File: src/rtl/pe_array_ctrl.sv
// rtl/pe_array_ctrl.sv - Systolic PE array pass controller: operand fetch, skewed valid feed, drain and completion.
module pe_array_ctrl #(
    parameter int N   = 4,
    parameter int AW  = 8,
    parameter int LAT = 2
) (
    input  logic            clk,
    input  logic            rst_n,
    input  logic            start,
    input  logic            abort,
    input  logic [AW-1:0]   base_addr,
    input  logic [AW-1:0]   k_len,
    input  logic [N*N-1:0]  pe_busy,
    output logic            rd_en,
    output logic [AW-1:0]   rd_addr,
    output logic [N-1:0]    row_vld,
    output logic [N-1:0]    col_vld,
    output logic            pe_en,
    output logic            busy,
    output logic            done
);

    // Last skewed operand reaches the far corner after 2*(N-1) hops, then LAT to a result.
    localparam int DRAIN_CYC = 2 * (N - 1) + LAT + 1;
    localparam int DW        = $clog2(DRAIN_CYC + 1);

    typedef enum logic [1:0] {IDLE, FEED, DRAIN, DONE} state_t;

    state_t          state, state_d;
    logic [AW-1:0]   cnt, cnt_d;
    logic [AW-1:0]   base_q, base_d;
    logic [AW-1:0]   k_q, k_d;
    logic [DW-1:0]   dcnt, dcnt_d;
    logic [N-1:0]    skew;
    logic            zero_start;
    logic            kill;

    always_comb begin
        state_d    = state;
        cnt_d      = cnt;
        dcnt_d     = dcnt;
        base_d     = base_q;
        k_d        = k_q;
        zero_start = 1'b0;
        kill       = abort && (state != IDLE);
        case (state)
            IDLE: begin
                if (start && !abort) begin
                    if (k_len != '0) begin
                        state_d = FEED;
                        base_d  = base_addr;
                        k_d     = k_len;
                        cnt_d   = '0;
                    end else begin
                        zero_start = 1'b1;
                    end
                end
            end
            FEED: begin
                if (cnt == k_q - 1'b1) begin
                    state_d = DRAIN;
                    cnt_d   = '0;
                    dcnt_d  = '0;
                end else begin
                    cnt_d = cnt + 1'b1;
                end
            end
            DRAIN: begin
                // Hold at expiry until the array reports every PE idle.
                if (dcnt == DW'(DRAIN_CYC - 1)) begin
                    if (pe_busy == '0) begin
                        state_d = DONE;
                    end
                end else begin
                    dcnt_d = dcnt + 1'b1;
                end
            end
            DONE: begin
                state_d = IDLE;
            end
            default: begin
                state_d = IDLE;
            end
        endcase
        if (kill) begin
            state_d = IDLE;
            cnt_d   = '0;
            dcnt_d  = '0;
        end
    end

    always_ff @(posedge clk or negedge rst_n) begin
        if (!rst_n) begin
            state   <= IDLE;
            cnt     <= '0;
            dcnt    <= '0;
            base_q  <= '0;
            k_q     <= '0;
            skew    <= '0;
            rd_en   <= 1'b0;
            rd_addr <= '0;
            pe_en   <= 1'b0;
            busy    <= 1'b0;
            done    <= 1'b0;
        end else begin
            state   <= state_d;
            cnt     <= cnt_d;
            dcnt    <= dcnt_d;
            base_q  <= base_d;
            k_q     <= k_d;
            // Stage 0 covers RAM read latency; stage i adds the systolic skew for row/column i.
            skew    <= kill ? '0 : {skew[N-2:0], rd_en};
            rd_en   <= (state_d == FEED);
            rd_addr <= (state_d == FEED) ? (base_d + cnt_d) : '0;
            pe_en   <= (state_d == FEED) || (state_d == DRAIN);
            busy    <= (state_d != IDLE);
            done    <= (state_d == DONE) || zero_start;
        end
    end

    assign row_vld = skew;
    assign col_vld = skew;

endmodule

File: config.mk
export PLATFORM = asap7
export DESIGN_NAME = pe_array_ctrl
export DESIGN_NICKNAME = d
export VERILOG_FILES = /design/src/rtl/pe_array_ctrl.sv
export SDC_FILE = /design/constraint.sdc
export NUM_CORES = 1
export LEC_CHECK = 0
export ABC_AREA = 1
export BUFFER_PORTS_ARGS = -buffer_cell BUFx4_ASAP7_75t_R
export CAP_MARGIN = 20
export CORE_MARGIN = 1
export CORE_UTILIZATION = 54
export CORNER = WC
export CTS_BUF_LIST = BUFx4_ASAP7_75t_R
export DETAILED_ROUTE_END_ITERATION = 10
export PLACE_DENSITY = 0.8
export SLEW_MARGIN = 0
export SYNTH_ARGS = -nofsm -noshare
export SYNTH_HDL_FRONTEND = slang
export SYNTH_SLANG_ARGS = --single-unit
File: constraint.sdc
# times in ps, capacitances in fF
create_clock -name clk -period 710 [get_ports clk]
set_clock_uncertainty 5 [all_clocks]
set_input_delay 35.5 -clock clk [delete_from_list [all_inputs] [get_ports clk]]
set_output_delay 35.5 -clock clk [all_outputs]
set_load 0.5 [all_outputs]
After elaboration in Yosys (flattened, before gate mapping):

Index checks and enable logic that the tools add are counted.

* bits of input ports: 36
* memories kept: 0
* flip-flop bits (word level): 46
* bits in writable memories: 0
* output and inout bits: 20
* bits in latches: 0
* ROM bits: 0
* logic and storage cells: 62

* div/mod/pow operators: 0
* bitwise operators: 0
* shifts and indexed selects: 0
* order comparisons: 0
* add/subtract/negate cells: 4
* mux-type cells: 24
* $mul: 0
* reduce and logical (&&, ||, !) cells: 13
* equality and inequality tests: 10

Operators by type and width (count)
* 2-to-1 mux 8 bit: 8
* logical NOT 16 bit: 1
* 2-to-1 mux 4 bit: 4
* case mux 8 bit (2 select lines): 1
* 2-to-1 mux 2 bit: 6
* adder 8 x 1 -> 8 bit, second input constant: 1
* adder 8 bit: 1
* equality test 2 bit, second input constant: 4
* equality test 8 bit: 1
* case mux 2 bit (4 select lines): 1
* case mux 4 bit (2 select lines): 1
* nonzero test 8 bit: 1
* subtractor 8 x 1 -> 8 bit, second input constant: 1
* != test 3 bit, second input constant: 2
* AND reduction 3 bit: 2
* adder 4 x 1 -> 4 bit, second input constant: 1
* equality test 2 x 1 -> 1 bit, second input constant: 2
* equality test 4 bit, second input constant: 1
* nonzero test 2 bit: 2
* 2-to-1 mux 1 bit: 3
* nonzero test 3 bit: 1
* logical AND 1 bit: 2
* logical NOT 2 bit: 1
* logical OR 1 bit: 2
* logical NOT 1 bit: 1

Depth between registers and ports, before layout:

Gate-level depths: netlist (run 1).

* depth after elaboration: 7
* gate-level depth with buffers: 20

Worst setup path after synthesis (run 1):

OpenSTA, ideal clock, no wires.

* path kind: reg-to-reg
* from: reg k_q[0]
* to: reg rd_addr[4]
* slack: -38.0 ps
* cell stages (with the launch flop): 16
* arrival time: 707.9 ps
* cell sequence: DFFASRHQNx1 -> NAND3x2 -> NOR3x2 -> XOR2x1 -> XOR2x2 -> NOR2x1 -> AOI21x1 -> AOI21x1 -> AO21x1 -> INVx1 -> FAx1 -> INVx1 -> OAI21x1 -> AOI21x1 -> XOR2x2 -> NOR2x1

* longest elaborated chain between the ends: 7

Ends and longest elaborated chain
* from (decl): line 32 `logic [AW-1:0] k_q, k_d;`
* from (signal assigned): line 110 `k_q <= k_d;`
* subtractor 8 x 1 -> 8 bit: line 60 `if (cnt == k_q - 1'b1) begin`
* equality test 8 bit: line 60
* 2-to-1 mux 8 bit: line 60
* case mux 8 bit (2 select lines): line 46 `case (state)`
* 2-to-1 mux 8 bit: line 85 `if (kill) begin`
* via cnt_d[1]: line 30 `logic [AW-1:0] cnt, cnt_d;`
* adder 8 bit: line 114 `rd_addr <= (state_d == FEED) ? (base_d + cnt_d) : '0;`
* 2-to-1 mux 8 bit: line 114
* to (signal assigned): line 114
* to (decl): line 15 `output logic [AW-1:0] rd_addr,`

The timed path passes the listed nets, and every way through them passes these cells.
A chain may end at the register's enable or synchronous reset.

Final worst setup path (run 1):

* from: reg k_q[2]
* to: reg rd_addr[7]

* longest elaborated chain between the ends: 7

Ends and longest elaborated chain (line)
* subtractor 8 x 1 -> 8 bit *: 60
* equality test 8 bit *: 60
* 2-to-1 mux 8 bit or 2-to-1 mux 2 bit (tied branches): 60
* case mux 8 bit (2 select lines) or case mux 2 bit (4 select lines) (tied branches): 46
* 2-to-1 mux 8 bit or 2-to-1 mux 2 bit (tied branches): 85
* adder 8 bit or equality test 2 x 1 -> 1 bit (tied branches): 114
* 2-to-1 mux 8 bit *: 114

Mark *: on every way between the ends. The rest lies on a longest branch, timed or not.

==> impl_metrics.py, run 1 <==
metrics = {
    "placed_design": {
        "place_ws_ps": 9.29,
        "portBuffers": 55,
        "dpl_cell_area_um2": 58.1,
        "dpl.hpwl_um": 744,
        "dp.cells": 557,
        "routabilityCongestion": 0.533,
    },
    "finish": {
        "instances_no_fill": 589,
        "multi_input_comb_area_um2": 26.3,
        "num-fill-cells": 477,
        "drive_above_1_share": 0.286,
        "antennaDiodeCount": 0,
        "fin_util": 0.706,
        "syn_to_final_growth_pct": 25.4,
        "nets": 557,
        "design_area_um2": 61.2,
        "regArea_um2": 17.4,
    },
    "floorplanning": {
        "row_count": 34,
        "num_io_pins": 56,
        "die_area_um2": 132,
        "die_w_um": 11.5,
        "core_um2": 86.8,
        "dieHeight_um": 11.5,
        "start_util": 0.563,
    },
    "clock_tree": {
        "cts_tree": "done",
        "htree_levels": 2,
        "clkSinkCount": 46,
        "clk_pin_slew_ps": 45,
        "clk_latency_ps": 86,
        "numCtsBuffers": 5,
        "cts_root_buf": "BUFx4",
        "cts_buffer_depth": 2,
    },
    "yosys": {
        "syn-mean-instance-area_um2": 0.125,
        "yosysUniqueCellTypes": 33,
        "synth_cells": 390,
        "seq_area_frac_synth": 0.357,
        "synth_area_um2": 48.8,
        "ys.warnings.count": 1,
        "ys_ff_latch": 46,
    },
    "timing": {
        "timing.slew.headroom": 0.639,
        "worst_pin_slew_ps": 115,
        "rsz0062_at_grt": "true",
        "drv_slew": 0,
        "hold_viol": 0,
        "max_freq_mhz": 1450,
        "setup_viol": 0,
        "fin_crit_ps": 687,
        "finalCritPeriodShare": 0.968,
        "layout_setup_ws_ps": 22.7,
    },
    "worst_hold_path": {
        "min_path_cells": 3,
        "hold_end": "k_q[3]$_DFFE_PN0P_",
        "worstHoldStart": "k_len[3]",
        "hold_class": "in2reg",
    },
    "setup_path": {
        "cp-startpoint": "k_q[2]$_DFFE_PN0P_",
        "end_kind": "flip-flop",
        "worstPathRequired_ps": 762,
        "r2r-start": "k_q[2]$_DFFE_PN0P_",
        "cp_max_fo": 7,
        "arrival_ps": 739,
        "r2r-end": "rd_addr[7]$_DFF_PN0_",
        "cp-start-kind": "flip-flop",
        "critical_path_class": "reg2reg",
        "ff2ff_path_depth": 18,
        "rrSetupSlack_ps": 23,
    },
    "run": {
        "cap_viol_max_count": 0,
    },
    "power": {
        "switching_power_uw": 167,
        "p_leak_nw": 634,
        "p_seq_frac": 0.272,
        "p_int_uw": 202,
        "netSwitchingFraction": 0.452,
        "cellPowerDensity_mw_per_mm2": 6030,
        "p_clk_frac": 0.096,
        "power_frac_comb": 0.633,
        "ir_drop_mv": 2.38,
    },
    "drt": {
        "wl_m3_um": 489,
        "dr.pass1.iters": 3,
        "via_per_inst": 5.95,
        "drc": 0,
        "wl_m4_um": 73,
        "via_count": 3505,
        "drtIter0Drc": 53,
        "post_drt_wl_per_cell_um": 1.55,
        "antenna_left": 0,
        "routed_wl_um": 913,
        "wl_m2_um": 315,
    },
    "global_route": {
        "grt_overflow": 0,
        "grt_pass1_wl_mm": 1.51,
        "grt_max_degree": 47,
        "grt_pass1_vias": 3498,
        "track_usage": 0.0857,
    },
    "run_status": {
        "status": "completed",
    },
}
[layout by cell type (no fill, tap or decap)]
cell type     count
NOR2x2            4
OA21x2            8
OR2x2             2
AND3x1           13
DFFASRHQNx1      46
OR3x1             3
NAND3x1          11
XNOR2x2           1
NAND3x2           1
INVx6             2
NAND2x2           3
OAI21x1          29
AND2x4            1
OR5x1             2
AO32x1            1
AND2x2           12
BUFx3             6
BUFx6f            3
CKINVDCx5p33      1
XOR2x2           10
BUFx2            28
NOR3x2            1
NOR2x1           46
INVx1            80
XOR2x1            2
AND3x2            1
BUFx5             1
OR4x1             3
BUFx4            60
AND4x1            1
INVx2             4
AO21x1           26
NOR3x1            6
NAND2x1          36
FAx1              1
TIEHIx1          46
AOI21x1          20
[stage by stage]
step | power [mW] | hold WS (ps) | TNS (ps)
finish | 0.369 | 3.54 | 0
global placement | 0.321 | 75.0 | 0
global route | 0.385 | 1.78 | -10.0
floorplan | 0.284 | 2.25 | -27.9
detailed placement | 0.324 | 75.4 | 0
CTS | 0.361 | 1.25 | 0
[kinds of logic (layout without fill, tap and decap cells)]
logic type               Yosys count  count (layout)  synth area share
AND/OR/NAND/NOR                  146             146             0.307
buffers and inverters             99             185             0.104
AO/OA/AOI/OAI                     84              84             0.183
flip-flops                        46              46             0.357
XOR/XNOR                          13              13            0.0433
adder cells (fa/ha/maj)            1               1           0.00418
other                              1              46          0.000896
[cells in the mapped netlist (all sizes together)]
library cell	count	area share
NAND2	39	0.073
OR3	3	0.0054
AND3	14	0.025
AND2	13	0.024
NAND3	12	0.042
AO32	1	0.0024
OR4	3	0.0063
TIEHI	1	0.00090
AND4	1	0.0021
OR5	2	0.0048
AO21	26	0.047
NOR2	50	0.094
XNOR2	1	0.0033
AOI21	20	0.048
OAI21	29	0.069
INV	84	0.076
OR2	2	0.0036
BUF	15	0.028
FA	1	0.0042
XOR2	12	0.040
NOR3	7	0.026
DFFASRHQN	46	0.36
OA21	8	0.017
[flip-flops by register name, summed over array words and instances (netlist names)]
signal / flops
cnt: 8
rd_en: 1
k_q: 8
rd_addr: 8
pe_en: 1
col_vld: 4
state: 2
base_q: 8
busy: 1
done: 1
dcnt: 4
[cell type report]
| type | instances | share of cell area |
|---|---|---|
| Tap cell | 68 | 0.0324 |
| Inverter | 84 | 0.0610 |
| Timing Repair Buffer | 93 | 0.143 |
| Clock buffer | 5 | 0.00834 |
| Multi-Input combinational cell | 244 | 0.429 |
| Sequential cell | 46 | 0.285 |
| Clock inverter | 3 | 0.00905 |
| Tie cell | 46 | 0.0329 |
[worst max-delay path by stage]
| stage | endpoint | slack, ps | cells after the start |
|---|---|---|---|
| CTS | rd_addr[5]$_DFF_PN0_ | 3 | 19 |
| finish | rd_addr[7]$_DFF_PN0_ | 23 | 18 |
| global route | rd_addr[7]$_DFF_PN0_ | -7 | 18 |
| detailed placement | rd_addr[7]$_DFF_PN0_ | 9 | 15 |
| global placement | rd_addr[7]$_DFF_PN0_ | 14 | 19 |
| floorplan | rd_addr[4]$_DFF_PN0_ | -26 | 15 |
[worst max-delay path: stages (launching register included)]
cell         delay, ps
DFFASRHQNx1        119
NAND3x2             60
BUFx3               41
NOR2x1              15
NAND2x1             37
NAND3x1             22
NAND2x1             23
NAND2x1             18
NOR2x1              22
AOI21x1             21
BUFx3               43
AOI21x1             36
OAI21x1             34
NAND2x2             35
NOR2x1              29
INVx1               24
AND2x2              35
OAI21x1             16
AOI21x1             18
[power by group through the flow]
stage                     registers [mW]  clock network (mW)  logic [mW]
after floorplan                   0.0987                   0       0.185
after global placement             0.102                   0       0.219
after detailed placement           0.102                   0       0.221
after CTS                          0.100              0.0361       0.224
after global routing               0.102              0.0371       0.246
final                              0.100              0.0353       0.233
[metal layers]
metal | vias to the layer above | part of all wire | track usage
M7 | - | 0 | 0
M6 | 0 | 0 | 0
M5 | 0 | 0.038 | 0.0244
M4 | 40 | 0.080 | 0.0206
M3 | 175 | 0.54 | 0.189
M2 | 1879 | 0.35 | 0.181
M1 | 1411 | - | -
[timing repair]
item / in CTS / in global routing
setup endpoints to repair: 1 / 5
setup buffers: 1 / 14
hold buffers: 8 / 1
pin swaps: 0 / 11
endpoints found under the hold margin: 52 / 1
Note: power is estimated with default switching activity, not from simulation.
==> inputs of run 2 (changes only) <==
--- a/config.mk
+++ b/config.mk
@@ -9,12 +9,12 @@
 export BUFFER_PORTS_ARGS = -buffer_cell BUFx4_ASAP7_75t_R
 export CAP_MARGIN = 20
 export CORE_MARGIN = 1
-export CORE_UTILIZATION = 54
+export CORE_UTILIZATION = 45
 export CORNER = WC
 export CTS_BUF_LIST = BUFx4_ASAP7_75t_R
 export DETAILED_ROUTE_END_ITERATION = 10
-export PLACE_DENSITY = 0.8
-export SLEW_MARGIN = 0
+export PLACE_DENSITY = 0.69
+export SLEW_MARGIN = 20
 export SYNTH_ARGS = -nofsm -noshare
 export SYNTH_HDL_FRONTEND = slang
 export SYNTH_SLANG_ARGS = --single-unit
==> impl_metrics.py, run 2 (synthesis gave the netlist of run 1 again) <==
metrics = {
    "timing": {
        "max_freq_mhz": 1450,
        "setup_viol": 0,
        "holdWs_ps": 7.52,
        "worst_pin_slew_ps": 113,
        "hold_viol": 0,
        "timing.slew.headroom": 0.647,
        "drv_slew": 0,
        "rsz0062_at_grt": "true",
        "fin_crit_ps": 691,
        "finalCritPeriodShare": 0.973,
    },
    "floorplanning": {
        "start_util": 0.459,
        "num_io_pins": 56,
        "die_w_um": 12.4,
        "die_area_um2": 154,
        "dieHeight_um": 12.4,
        "row_count": 38,
        "core_um2": 106,
    },
    "drt": {
        "drtIter0Drc": 59,
        "via_count": 3492,
        "dr.pass1.iters": 3,
        "routed_wl_um": 896,
        "via_per_inst": 5.82,
        "post_drt_wl_per_cell_um": 1.49,
        "drc": 0,
        "antenna_left": 0,
    },
    "power": {
        "p_leak_nw": 636,
        "cellPowerDensity_mw_per_mm2": 6010,
        "ir_drop_mv": 2.37,
        "power.total_uw": 371,
    },
    "setup_path": {
        "crit_chain": "NAND3x2, BUFx6f, NOR2x2, NAND3x1, NAND2x1, NAND2x1, NOR2x1, NAND2x1, OAI21x1, NAND2x1, AND3x2, FAx1, INVx1, OAI21x1, AOI21x1, XOR2x2, NOR2x1",
        "slowest_stage": "DFFASRHQNx1",
        "end_kind": "flip-flop",
        "crit_top_cell": "NAND2x1",
        "cp_max_fo": 4,
        "critical_path_class": "reg2reg",
        "cp-start-kind": "flip-flop",
        "ff2ff_path_depth": 17,
        "worstPathRequired_ps": 766,
        "arrival_ps": 747,
        "max_stage_delay_ps": 125,
        "rrSetupSlack_ps": 19,
    },
    "finish": {
        "multi_input_comb_area_um2": 26.4,
        "regArea_um2": 17.4,
        "syn_to_final_growth_pct": 26.5,
        "final_cell_mix": "80 x INVx1, 60 x BUFx4, 46 x DFFASRHQNx1, 46 x TIEHIx1, 45 x NOR2x1",
        "nets": 560,
        "drive_above_1_share": 0.294,
        "fin_util": 0.580,
        "mostFrequentLayoutCell": "INVx1",
        "num-fill-cells": 574,
        "antennaDiodeCount": 0,
        "design_area_um2": 61.7,
    },
    "placed_design": {
        "portBuffers": 55,
        "routabilityCongestion": 0.567,
        "dpl_cell_area_um2": 58.4,
        "dpl.hpwl_um": 718,
    },
    "global_route": {
        "grt_pass1_wl_mm": 1.48,
        "grt_max_degree": 47,
        "grt_overflow": 0,
        "grt_pass1_vias": 3350,
        "track_usage": 0.0742,
    },
    "worst_hold_path": {
        "min_path_cells": 4,
        "hold_class": "in2reg",
    },
    "run_status": {
        "status": "completed",
    },
    "clock_tree": {
        "clk_latency_ps": 86,
        "clkSinkCount": 46,
        "clk_pin_slew_ps": 45,
        "cts_buffer_depth": 2,
        "cts_root_buf": "BUFx4",
        "htree_levels": 2,
        "cts_tree": "done",
        "numCtsBuffers": 5,
    },
    "run": {
        "cap_viol_max_count": 0,
    },
}
## run 2: changes by cell type in the layout (fill, tap and decap cells not counted), sizes merged
cell  before  now
BUF       98  101
## run 2: cell type report
class | instances | share of cell area
repair buffers | 96 | 0.144
tie cells | 46 | 0.0326
inverters | 84 | 0.0604
clock inverters | 3 | 0.00897
multi-input cells | 244 | 0.427
well taps | 76 | 0.0359
clock buffers | 5 | 0.00826
flip-flops and latches | 46 | 0.282
## run 2: through the flow
step | setup TNS [ps] | std cells | setup WS (ps)
finish | 0 | 600 | 19.2
global route | -13.1 | 600 | -4.56
CTS | 0 | 583 | 0.805
detailed placement | 0 | 566 | 4.44
global placement | 0 | 566 | 13.6
floorplan | -27.9 | 435 | -26.3
## run 2: metal layers
metal  wire length [um]  share of wire  global-route usage  vias up
M2                  339           0.38               0.166     1875
M5                   36          0.040              0.0253        0
M3                  449           0.50               0.150      156
M1                    -              -                   -     1419
M4                   71          0.079              0.0211       42
M7                    0              0                   0        -
M6                    0              0                   0        0
## run 2: worst paths after layout
path,start,to
max,k_q[2]$_DFFE_PN0P_,rd_addr[4]$_DFF_PN0_
min in group asynchronous,rst_n,col_vld[2]$_DFF_PN0_
min,base_addr[0],base_q[0]$_DFF_PN0_
max in group asynchronous,rst_n,k_q[6]$_DFFE_PN0P_
max reg2reg,k_q[2]$_DFFE_PN0P_,rd_addr[4]$_DFF_PN0_
min reg2reg,col_vld[2]$_DFF_PN0_,col_vld[3]$_DFF_PN0_
## run 2: repair_timing
| item | in CTS | in global routing |
|---|---|---|
| pin swaps | 0 | 18 |
| endpoints found under the setup margin | 1 | 5 |
| hold endpoints to repair | 53 | 2 |
| hold buffers | 9 | 2 |
| setup buffers | 0 | 15 |
## run 2: worst max-delay path, delay by kind of cell, from the launching register on
family | cells | cell delay (ps)
buf+inv | 2 | 75
xor+xnor | 1 | 47
flops | 1 | 125
compound gates | 3 | 79
simple gates | 10 | 299
fa+ha+maj | 1 | 33
## run 2: power by group
part	total, mW	internal (mW)	switching (mW)	leakage (nW)
Combinational	0.237	0.107	0.130	519
Clock	0.0352	0.0127	0.0225	14.4
Sequential	0.0993	0.0838	0.0153	102
